**config.mk**
```make
export PLATFORM = ihp-sg13g2
export DESIGN_NAME = hazard_scoreboard
export DESIGN_NICKNAME = d
export VERILOG_FILES = /design/src/rtl/hazard_scoreboard.sv
export SDC_FILE = /design/constraint.sdc
export NUM_CORES = 1
export LEC_CHECK = 0
export BUFFER_PORTS_ARGS = -buffer_cell sg13g2_buf_4
export CELL_PAD_IN_SITES_DETAIL_PLACEMENT = 0
export CELL_PAD_IN_SITES_GLOBAL_PLACEMENT = 2
export CORE_MARGIN = 20
export CORE_UTILIZATION = 35
export CTS_CLUSTER_DIAMETER = 40
export DETAILED_ROUTE_END_ITERATION = 12
export PLACE_DENSITY_LB_ADDON = 0.1
export SYNTH_ARGS = -nofsm -noshare
export SYNTH_HDL_FRONTEND = slang
export SYNTH_SLANG_ARGS = --single-unit
```
**constraint.sdc**
```tcl
create_clock -name clk -period 3.6 [get_ports clk]
set_input_delay 0.72 -clock clk [delete_from_list [all_inputs] [get_ports clk]]
set_output_delay 0.72 -clock clk [all_outputs]
set_load 0.01 [all_outputs]
```
**src/rtl/hazard_scoreboard.sv**
```systemverilog
// Forwarding and interlock unit for the 5-stage MIPS pipeline (ID side).
// Per-operand forwarding/hazard detection lives in hazard_operand, instantiated
// once per source operand. The top holds the one-entry mul/div scoreboard and
// the stall performance counter.

module hazard_operand #(
    parameter int AW = 5
) (
    input  logic [AW-1:0] src,
    input  logic          use_src,
    input  logic          branch,
    input  logic          ex_regwrite,
    input  logic          ex_memtoreg,
    input  logic [AW-1:0] ex_wreg,
    input  logic          me_regwrite,
    input  logic          me_memtoreg,
    input  logic [AW-1:0] me_wreg,
    input  logic          md_wb,
    input  logic [AW-1:0] md_wb_reg,
    input  logic          pend,
    input  logic [AW-1:0] pend_dst,
    output logic [1:0]    fwd,
    output logic          haz
);
    logic nz, m_ex, m_me, m_md, m_pend;

    // r0 is hardwired zero: it never matches, forwards or stalls
    assign nz     = |src;
    assign m_ex   = nz & ex_regwrite & (src == ex_wreg);
    assign m_me   = nz & me_regwrite & (src == me_wreg);
    assign m_md   = nz & md_wb & (src == md_wb_reg);
    assign m_pend = nz & pend & (src == pend_dst);

    // Source select, youngest producer first
    always_comb begin
        fwd = 2'b00;
        if (m_ex)      fwd = 2'b01;
        else if (m_me) fwd = 2'b10;
        else if (m_md) fwd = 2'b11;
    end

    // Load-use, branch-in-ID (EX result or ME load not yet available), and
    // RAW on an outstanding mul/div destination. Unused operands never stall.
    assign haz = use_src & ((m_ex & (ex_memtoreg | branch)) |
                            (branch & m_me & me_memtoreg) |
                            m_pend);
endmodule

module hazard_scoreboard #(
    parameter int AW     = 5,
    parameter int MD_LAT = 4,
    parameter int SCW    = 16
) (
    input  logic           clk,
    input  logic           rst_n,
    input  logic           id_valid,
    input  logic [AW-1:0]  id_rs,
    input  logic [AW-1:0]  id_rt,
    input  logic           id_use_rs,
    input  logic           id_use_rt,
    input  logic           id_branch,
    input  logic           id_md_issue,
    input  logic [AW-1:0]  id_md_dst,
    input  logic           flush,
    input  logic           ex_regwrite,
    input  logic           ex_memtoreg,
    input  logic [AW-1:0]  ex_wreg,
    input  logic           me_regwrite,
    input  logic           me_memtoreg,
    input  logic [AW-1:0]  me_wreg,
    output logic [1:0]     fwd_a,
    output logic [1:0]     fwd_b,
    output logic           stall,
    output logic           md_busy,
    output logic           md_wb,
    output logic [AW-1:0]  md_wb_reg,
    output logic [SCW-1:0] stall_cnt
);
    localparam int NUM_OPS = 2;   // operand 0 = rs, operand 1 = rt

    logic          busy;
    logic [3:0]    cnt;
    logic [AW-1:0] dst;
    logic          pend, act, issue_acc;

    logic [NUM_OPS-1:0][AW-1:0] src;
    logic [NUM_OPS-1:0]         use_v;
    logic [NUM_OPS-1:0][1:0]    fwd_v;
    logic [NUM_OPS-1:0]         haz;

    assign src   = {id_rt, id_rs};
    assign use_v = {id_use_rt, id_use_rs};

    assign md_wb     = busy & (cnt == 4'd0);
    assign md_wb_reg = dst;
    assign md_busy   = busy;
    assign pend      = busy & (cnt != 4'd0);

    for (genvar g = 0; g < NUM_OPS; g++) begin : g_op
        hazard_operand #(.AW(AW)) u_op (
            .src        (src[g]),
            .use_src    (use_v[g]),
            .branch     (id_branch),
            .ex_regwrite(ex_regwrite),
            .ex_memtoreg(ex_memtoreg),
            .ex_wreg    (ex_wreg),
            .me_regwrite(me_regwrite),
            .me_memtoreg(me_memtoreg),
            .me_wreg    (me_wreg),
            .md_wb      (md_wb),
            .md_wb_reg  (md_wb_reg),
            .pend       (pend),
            .pend_dst   (dst),
            .fwd        (fwd_v[g]),
            .haz        (haz[g])
        );
    end

    assign fwd_a = fwd_v[0];
    assign fwd_b = fwd_v[1];

    // A flushed or empty ID slot never stalls and never issues. A new issue
    // only collides with an op still counting down; the writeback cycle
    // itself is free, allowing back-to-back issue.
    assign act       = id_valid & ~flush;
    assign stall     = act & ((|haz) | (id_md_issue & pend));
    assign issue_acc = act & id_md_issue & ~stall;

    // Scoreboard entry: load on issue, otherwise count down and retire
    always_ff @(posedge clk) begin
        if (!rst_n) begin
            busy <= 1'b0;
            cnt  <= 4'd0;
            dst  <= '0;
        end else if (issue_acc) begin
            busy <= 1'b1;
            cnt  <= 4'(MD_LAT - 1);
            dst  <= id_md_dst;
        end else begin
            if (pend)  cnt  <= cnt - 4'd1;
            if (md_wb) busy <= 1'b0;
        end
    end

    // Saturating stall-cycle counter
    always_ff @(posedge clk) begin
        if (!rst_n)
            stall_cnt <= '0;
        else if (stall && (stall_cnt != '1))
            stall_cnt <= stall_cnt + 1'b1;
    end
endmodule

```
[Yosys cells after proc, flatten, opt, wreduce, memory -nomap -nowiden]
Cells that the tools add are included.
Cells by class
  add/subtract/negate cells: 2
  equality and inequality tests: 7
  mux-type cells: 10
  bitwise gates (word level): 40
  reductions and logical operators: 9
Operators with widths (number)
  AND 1 bit: 31
  == test 5 bit: 6
  adder 16 x 1 -> 16 bit (second input constant): 1
  2-to-1 mux 2 bit: 8
  inequality test 16 bit (second input constant): 1
  OR reduction 5 bit: 2
  bitwise OR 1 bit: 6
  logical NOT 4 bit: 1
  nonzero test 2 bit: 2
  nonzero test 4 bit: 1
  OR reduction 2 bit: 2
  subtractor 4 x 1 -> 4 bit (second input constant): 1
  NOT 1 bit: 3
  2-to-1 mux 1 bit: 2
  logical AND 1 bit: 1
Word-level totals
  register bits: 26
  input port bits: 37
  output and inout bits: 28
  word-level logic and storage cells: 73

[Logic depth before layout (Yosys ltp)]
Gate-level depths: netlist (run 1).
  word-level depth: 14
  depth in mapped cells: 8
  mapped depth without buffers: 7

[Hierarchy]
A second synthesis (run 1) with hierarchy kept.
Second synthesis, totals
  cells, all modules: 223
  area total of the unflattened synthesis: 3507.1 µm²
By module, submodules not included
  hazard_scoreboard: instances 1, cells an instance 141, area an instance 2447.6 µm², sequential area each 1273.7 µm²
  hazard_operand: instances 2, cells an instance 41, area an instance 529.7 µm², sequential area each 0.0 µm²

[Least setup slack after synthesis (run 1)]
Ideal clock, no wire load.
  kind: input to output
  start point: in id_rt[1]
  end point: out stall
  arrival time: 1542 ps
  required time: 2880 ps
  slack: 1338 ps
  stages: 7
  path buffers: 1
  cells stage by stage: xnor2_1 > and4_1 > a22oi_1 > a21oi_2 > a221oi_1 > buf_2 > inv_1
On the way
  word-level cells in the longest chain between the ends: 11
  elaborated cells on any way between the ends: 19
  those cells by class: 3 x eq/ne; 14 x bitwise; 2 x reduce/logical
RTL lines
  start: declaration: line 58  | input logic [AW-1:0] id_rt,
  OR reduction 5 bit: line 28  | assign nz = |src;
  AND 1 bit (2 in a row): line 30  | assign m_me = nz & me_regwrite & (src == me_wreg);
  AND 1 bit (2 in a row): line 45  | (branch & m_me & me_memtoreg) |
  bitwise OR 1 bit: line 44  | assign haz = use_src & ((m_ex & (ex_memtoreg | branch)) |
  bitwise OR 1 bit (*): line 45
  AND 1 bit (*): line 44
  OR reduction 2 bit (*): line 126  | assign stall = act & ((|haz) | (id_md_issue & pend));
  bitwise OR 1 bit (*): line 126
  AND 1 bit (*): line 126
  end: declaration: line 73  | output logic stall,
Mark *: on every way between the ends. The rest lies on a longest branch, timed or not.

[Worst setup path in the final report (run 1)]
  start point: in id_rs[3]
  end point: out stall
On the way
  word-level cells in the longest chain between the ends: 11
  elaborated cells on any way between the ends: 19
  those cells by class: 3 x eq/ne; 14 x bitwise; 2 x reduce/logical
RTL lines
  start: declaration: line 57  | input logic [AW-1:0] id_rs,
  OR reduction 5 bit: line 28
  AND 1 bit (2 in a row): line 30
  AND 1 bit (2 in a row): line 45
  bitwise OR 1 bit: line 44
  bitwise OR 1 bit (*): line 45
  AND 1 bit (*): line 44
  OR reduction 2 bit (*): line 126
  bitwise OR 1 bit (*): line 126
  AND 1 bit (*): line 126
Marked as above.

==> impl_metrics.toml, run 1 <==
[run]
drv_cap = 0

[min_path]
hold_path_class = "register to register"
whs_path_depth = 2

[die]
die_area_mm2 = 0.0196
ioPinCount = 65
core_mm2 = 0.00943
die_width_um = 140
taps = 0
start_util = 0.372
die_h_um = 140
rows = 25

[detailed_routing]
wl_per_cell_um = 25.5
vias = 1878
viasPerCell = 5.57
antenna_violating_nets_post_route = 0
dr.pass1.iters = 4
drc = 0
drtIter0Drc = 91
routed_wl_um = 8590

[setup_path]
critPathKind = "input port to output pin"
crit_slowest_cell = "a221oi_1"
r2r.worst_path.cells = 8
timing.critical_path.cells = "buf_4 -> nor4_2 -> a221oi_1 -> nand3_1 -> nand2_1 -> a221oi_1 -> inv_1 -> buf_4"
max_stage_delay_ns = 0.37
cp_data_arrival_time_ns = 1.84
worstPathRequired_ns = 2.88
endpoint_kind = "output pin"
crit_fanout = 8
start_kind = "input port"

[place]
hpwl_um = 7430
placed_area_mm2 = 0.00460
place.gp.congestion = 0.559
portBuffers = 64

[logic_synthesis]
synth_warnings = 1
yosysTopAreaCell = "dfrbpq_1"
yosysTopAreaCellShare = 0.363
syn_area_per_cell_um2 = 14.6
yosysSeqAreaShare = 0.363
synth_seq_cells = 26
netlist_instances = 240
syn_area_mm2 = 0.00351
yosys-top-cells-area = "dfrbpq_1, xor2_1, o21ai_1"
ys_types = 34

[pwr]
leakagePower_nw = 314
power.total_w = 0.000595
vdd_drop_max_mv = 1.23
p_per_area_mw_per_mm2 = 127

[timing]
drv_slew = 0
relSlewSlack = 0.825
drv_fanout = 0
hold_viol_final = 0
tns_ns = 0
fmax_ghz = 0.391
clock_skew_ns = 0.00676
fin_crit_ns = 2.56
period_share = 0.710
setup_violations = 0
tightest_slew_ns = 0.438
rsz0062_at_grt = "false"

[cts]
numCtsBuffers = 5
clkTransAtPathRegs_ns = 0.05
htreeDepth = 2
cts_tree = "done"
cts_sinks = 26
cts-root-buf = "buf_4"
cts.path.max_buffers = 2
cts_hold_buf = 0
worstSkewPairLatency_ns = 0.20
postCtsSetupBuffers = 0
post_cts_resize_count = 0

[final_layout]
design_area_mm2 = 0.00468
largest_reg_flops = 16
n_fill_cell = 604
area_growth_pct = 33.5
nNetsFinal = 374
drive_above_1_share = 0.246
antennaDiodeCount = 0

[global_routing]
track_usage = 0.0601
grt_pass1_wl_um = 13200
grt_overflow = 0
first_global_vias = 1999
antenna_found_initial = 0
grt_max_degree = 9

[status]
run_status = "complete, no violations"
metal layers:
layer   vias to the layer above  track usage  routed length (um)
Metal3                       13       0.0932                3690
Metal2                      827        0.155                4840
Metal1                     1038            -                   -
Metal4                        0            0                  62
Metal5                        -            0                   0
where the power goes:
group | internal (W) | switching [W]
logic | 0.0000414 | 0.0000379
clock network | 0.0000532 | 0.0000655
registers | 0.000394 | 0.00000322
total | 0.000488 | 0.000107
cells in the final DEF (no fill, tap or decap), types with 2 or more instances in the layout:
| cell type | Yosys | final |
|---|---|---|
| a21oi_1 | 17 | 17 |
| a21oi_2 | 8 | 8 |
| a221oi_1 | 2 | 2 |
| a22oi_1 | 2 | 2 |
| and2_1 | 5 | 5 |
| and4_1 | 4 | 4 |
| buf_1 | 1 | 7 |
| buf_4 | 1 | 69 |
| dfrbpq_1 | 26 | 26 |
| inv_1 | 11 | 13 |
| nand2_1 | 15 | 15 |
| nand2b_1 | 13 | 13 |
| nand3_1 | 16 | 16 |
| nand4_1 | 8 | 8 |
| nor2_1 | 16 | 16 |
| nor2b_1 | 2 | 2 |
| nor3_1 | 12 | 12 |
| nor3_2 | 2 | 2 |
| nor4_1 | 4 | 4 |
| nor4_2 | 2 | 2 |
| o21ai_1 | 19 | 19 |
| or3_1 | 13 | 13 |
| tiehi | 1 | 26 |
| xnor2_1 | 3 | 3 |
| xor2_1 | 27 | 27 |
logic make-up (layout without fill, tap and decap cells):
logic type	Yosys count	count (layout)	share of synthesized area
buffers and inverters	17	89	0.0367
muxes	1	1	0.00517
DFF	26	26	0.363
other	1	26	0.00207
AOI/OAI and AO/OA	48	48	0.141
and+or+nand+nor	117	117	0.328
xor gates and xnor gates	30	30	0.124
through the flow:
stage / hold WS [ns] / worst slack, ns / std cells / utilization
2_1_floorplan: 0.288 / 1.34 / 265 / -
3_3_place_gp: 0.313 / 1.03 / 330 / 0.488
3_5_place_dp: 0.314 / 1.03 / 330 / 0.488
4_1_cts: 0.328 / 1.02 / 337 / 0.496
5_1_grt: 0.358 / 0.922 / 337 / 0.496
6_report: 0.322 / 1.04 / 337 / 0.496
worst max-delay path, delay by kind of cell:
| family | cells | cell delay, ns |
|---|---|---|
| AOI/OAI and AO/OA | 2 | 0.50 |
| and+or+nand+nor | 3 | 0.34 |
| buffers and inverters | 3 | 0.26 |
synth_stat cells:
library cell	number
a22oi_1	2
a221oi_1	2
nor3_1	12
nor4_1	4
and3_1	1
and3_2	1
nor2b_1	2
or2_1	1
or3_1	13
nand2b_1	13
nand4_1	8
nor3_2	2
tiehi	1
o21ai_1	19
nor4_2	2
dlygate4sd1_1	1
and4_1	4
buf_2	2
nand2_1	15
or4_1	1
a21oi_1	17
dlygate4sd2_1	1
and2_1	5
nand2_2	1
nor2_1	16
dfrbpq_1	26
nand3_1	16
a21oi_2	8
mux2_1	1
buf_1	1
xor2_1	27
inv_1	11
buf_4	1
xnor2_1	3
path summary, 6_finish.rpt:
path	startpoint	endpoint	slack, ns
setup / recovery	id_rs[3]	stall	1.04
hold / removal	cnt[3]	cnt[3]	0.32
setup reg to reg	md_wb_reg[2]	stall_cnt[12]	1.90
hold reg to reg	cnt[3]	cnt[3]	0.32
area by class of cell:
type	instances	area, um^2	area share
Sequential cell	26	1270	0.272
Clock buffer	5	72.6	0.0155
Clock inverter	2	10.9	0.00232
Multi-Input combinational cell	196	2100	0.448
Tie cell	26	189	0.0403
Inverter	11	59.9	0.0128
Timing Repair Buffer	71	980	0.209
No activity file was read; power rests on OpenSTA's default activity.
==> inputs of run 2 (changes only) <==
--- a/config.mk
+++ b/config.mk
@@ -5,11 +5,12 @@
 export SDC_FILE = /design/constraint.sdc
 export NUM_CORES = 1
 export LEC_CHECK = 0
+export ABC_AREA = 1
 export BUFFER_PORTS_ARGS = -buffer_cell sg13g2_buf_4
 export CELL_PAD_IN_SITES_DETAIL_PLACEMENT = 0
 export CELL_PAD_IN_SITES_GLOBAL_PLACEMENT = 2
 export CORE_MARGIN = 20
-export CORE_UTILIZATION = 35
+export CORE_UTILIZATION = 31
 export CTS_CLUSTER_DIAMETER = 40
 export DETAILED_ROUTE_END_ITERATION = 12
 export PLACE_DENSITY_LB_ADDON = 0.1
==> constraint.sdc (replaced) <==
create_clock -name clk -period 2.68 [get_ports clk]
set_input_delay 0.536 -clock clk [delete_from_list [all_inputs] [get_ports clk]]
set_output_delay 0.536 -clock clk [all_outputs]
set_load 0.01 [all_outputs]
==> run 2 against run 1 <==
  * Sequential share of layout area down 0.053 points
  * Synthesized cell count increased by 17%
  * Global-route usage fell by 0.84 points
  * Combinational power rose by 42%
  * Flip-flop and latch count stayed put
  * Register-to-register slack worse by 1.3 ns
  * First-iteration DRC count decreased by 7.7%
  * Sequential power is 35% higher
  * Hold slack worse by 0.0074 ns
  * Die area rose by 9.6%
  * Area after synthesis increased by 0.62%
  * Critical endpoint unchanged
==> impl_metrics.toml, run 2 <==
[final_layout]
layout_commonest_cell = "buf_4"
drive_above_1_share = 0.218
final_cell_mix = "buf_4, nand2_1, inv_1"
n_fill_cell = 741
multi_input_area_mm2 = 0.00194
seqCellArea_mm2 = 0.00127
area_growth_pct = 33.0
largest_reg_flops = 16
antennaDiodeCount = 0
nNetsFinal = 414

[logic_synthesis]
netlist_instances = 281
syn_area_per_cell_um2 = 12.6
yosysSeqAreaShare = 0.361
synth_xor_area_frac = 0.111
ys_types = 26
synth_comb_area_leader = "simple AND/OR/NAND/NOR gates"
synthMuxAreaShare = 0
synth_flop_cell = "dfrbpq_1"
yosys-top-cells-count = "nand2_1, inv_1, nor2_1"
yosys-top-cells-area = "dfrbpq_1, nand2_1, xnor2_1"
synth_seq_cells = 26
synthSimpleGateAreaFrac = 0.329
yosysTopAreaCellShare = 0.361
syn_area_mm2 = 0.00353
synth_compound_area_frac = 0.110
yosysMostFrequentCell = "nand2_1"
yosysTopAreaCell = "dfrbpq_1"
synth_warnings = 1

[cts]
cts_sinks = 26
post_cts_resize_count = 0
clkTransAtPathRegs_ns = 0.05
worstSkewPairLatency_ns = 0.19
htreeDepth = 2
cts-root-buf = "buf_4"
postCtsSetupBuffers = 0
cts.path.max_buffers = 2
cts_tree = "done"
cts_hold_buf = 0
numCtsBuffers = 5

[setup_path]
max_stage_delay_ns = 0.16
start_kind = "input port"
critPathKind = "input port to output pin"
timing.rr.end = "stall_cnt[5]"
crit_fanout = 4
r2r_start = "stall_cnt[1]"
r2r.worst_path.cells = 11
worstPathRequired_ns = 2.14
reg2reg_slack_ns = 0.64
timing.critical_path.cells = "buf_4 -> inv_1 -> nand2_1 -> nand3_1 -> nor2_1 -> nand3_1 -> nand2_1 -> nor2_1 -> nor2b_1 -> nor2_1 -> nor2_1 -> buf_4"
endpoint_kind = "output pin"
cpMostUsedCell = "nor2_1"
cp_top_family = "simple AND/OR/NAND/NOR gates"
crit_buf_inv = 3
cp_data_arrival_time_ns = 1.64
crit_slowest_cell = "nor2_1"

[detailed_routing]
drc = 0
antenna_violating_nets_post_route = 0
viasPerCell = 5.01
routed_wl_um = 8050
wl_per_cell_um = 21.3
dr.pass1.iters = 4
drtIter0Drc = 84
vias = 1887

[timing]
rsz0062_at_grt = "false"
layout_setup_ws_ns = 0.507
fmax_ghz = 0.460
fin_crit_ns = 2.17
tns_ns = 0
clock_skew_ns = 0.00490
drv_slew = 0
setup_violations = 0
tightest_slew_ns = 0.270
relSlewSlack = 0.893
hold_viol_final = 0
period_share = 0.811
drv_fanout = 0

[status]
run_status = "complete, no violations"

[global_routing]
grt_overflow = 0
grt_pass1_wl_um = 12700
track_usage = 0.0518
grt_max_degree = 9
first_global_vias = 2011
antenna_found_initial = 0

[pwr]
seqPwrFrac = 0.667
clock_power_share = 0.193
internal_power_w = 0.000661
combinationalPowerShare = 0.140
net-switching-power_w = 0.000142
leakagePower_nw = 396
p_per_area_mw_per_mm2 = 171
p_sw_frac = 0.177
vdd_drop_max_mv = 1.38

[die]
ioPinCount = 65
start_util = 0.326
die_h_um = 147
taps = 0
die_area_mm2 = 0.0215
core_mm2 = 0.0108
die_width_um = 147
rows = 27

[place]
hpwl_um = 7040
pre_cts_slack_ns = 0.486
place.gp.congestion = 0.499
portBuffers = 64

[min_path]
whs_endpoint = "stall_cnt[7]"
whs_path_depth = 2
hold_path_class = "register to register"
hp-start = "stall_cnt[7]"

[run]
drv_cap = 0
-- run 2: cell types whose count changed in the layout (fill, tap and decap cells not counted), sizes merged, moves of 5 or more --
cell	change
or3	-13
nor2	+16
xor2	-23
nor4	-5
nor3	-5
inv	+30
o21ai	-13
and2	-5
nand2	+43
xnor2	+20
nand2b	-8
nand4	-7
nand3	+6
-- run 2: worst min-delay path: stages (launching register included) --
cell,delay [ns]
dfrbpq_1,0.20
a21oi_1,0.05
nor2_1,0.04
-- run 2: final cells by class --
type | count | share of cell area
sequential | 26 | 0.271
inverter | 41 | 0.0476
clock inverter | 2 | 0.00232
tie | 26 | 0.0402
clock buffer | 5 | 0.0155
multi-input combinational | 206 | 0.414
timing repair buffer | 71 | 0.209
-- run 2: metal layers --
layer | wire (um) | global-route usage | vias to the layer above
Metal1 | - | - | 1074
Metal3 | 3300 | 0.0755 | 18
Metal5 | 0 | 0 | -
Metal2 | 4670 | 0.140 | 795
Metal4 | 74 | 0 | 0
-- run 2: metrics by stage --
step / cells / hold slack (ns) / instance area, um^2 / util / power, W
after floorplan: 306 / 0.293 / 3710 / - / 0.000598
after global placement: 370 / 0.293 / 4610 / 0.426 / 0.000657
after detailed placement: 370 / 0.301 / 4610 / 0.426 / 0.000656
after CTS: 377 / 0.319 / 4690 / 0.433 / 0.000813
after global routing: 377 / 0.342 / 4690 / 0.433 / 0.000837
final: 377 / 0.314 / 4690 / 0.433 / 0.000803
-- run 2: worst max path at each step --
| stage | startpoint | to | slack, ns | depth (start not counted) |
|---|---|---|---|---|
| 2_1_floorplan | id_rs[0] | stall | 0.87 | 11 |
| 3_3_place_gp | id_rt[2] | stall | 0.49 | 12 |
| 3_5_place_dp | id_rt[2] | stall | 0.49 | 12 |
| 4_1_cts | id_rt[2] | stall | 0.48 | 12 |
| 5_1_grt | id_rt[2] | stall | 0.35 | 12 |
| 6_report | id_rt[2] | stall | 0.51 | 12 |
-- run 2: cell families after synthesis --
kind of cell,Yosys count
XOR/XNOR,27
flip-flops,26
other,1
AND/OR/NAND/NOR,139
buffers and inverters,48
AO/OA/AOI/OAI,40
-- run 2: power by group through the flow --
stage	registers [W]	clock network, W	logic (W)
after floorplan	0.000543	0	0.0000554
after global placement	0.000543	0	0.000114
after detailed placement	0.000543	0	0.000113
after CTS	0.000535	0.000164	0.000114
after global routing	0.000535	0.000177	0.000125
final	0.000536	0.000155	0.000113
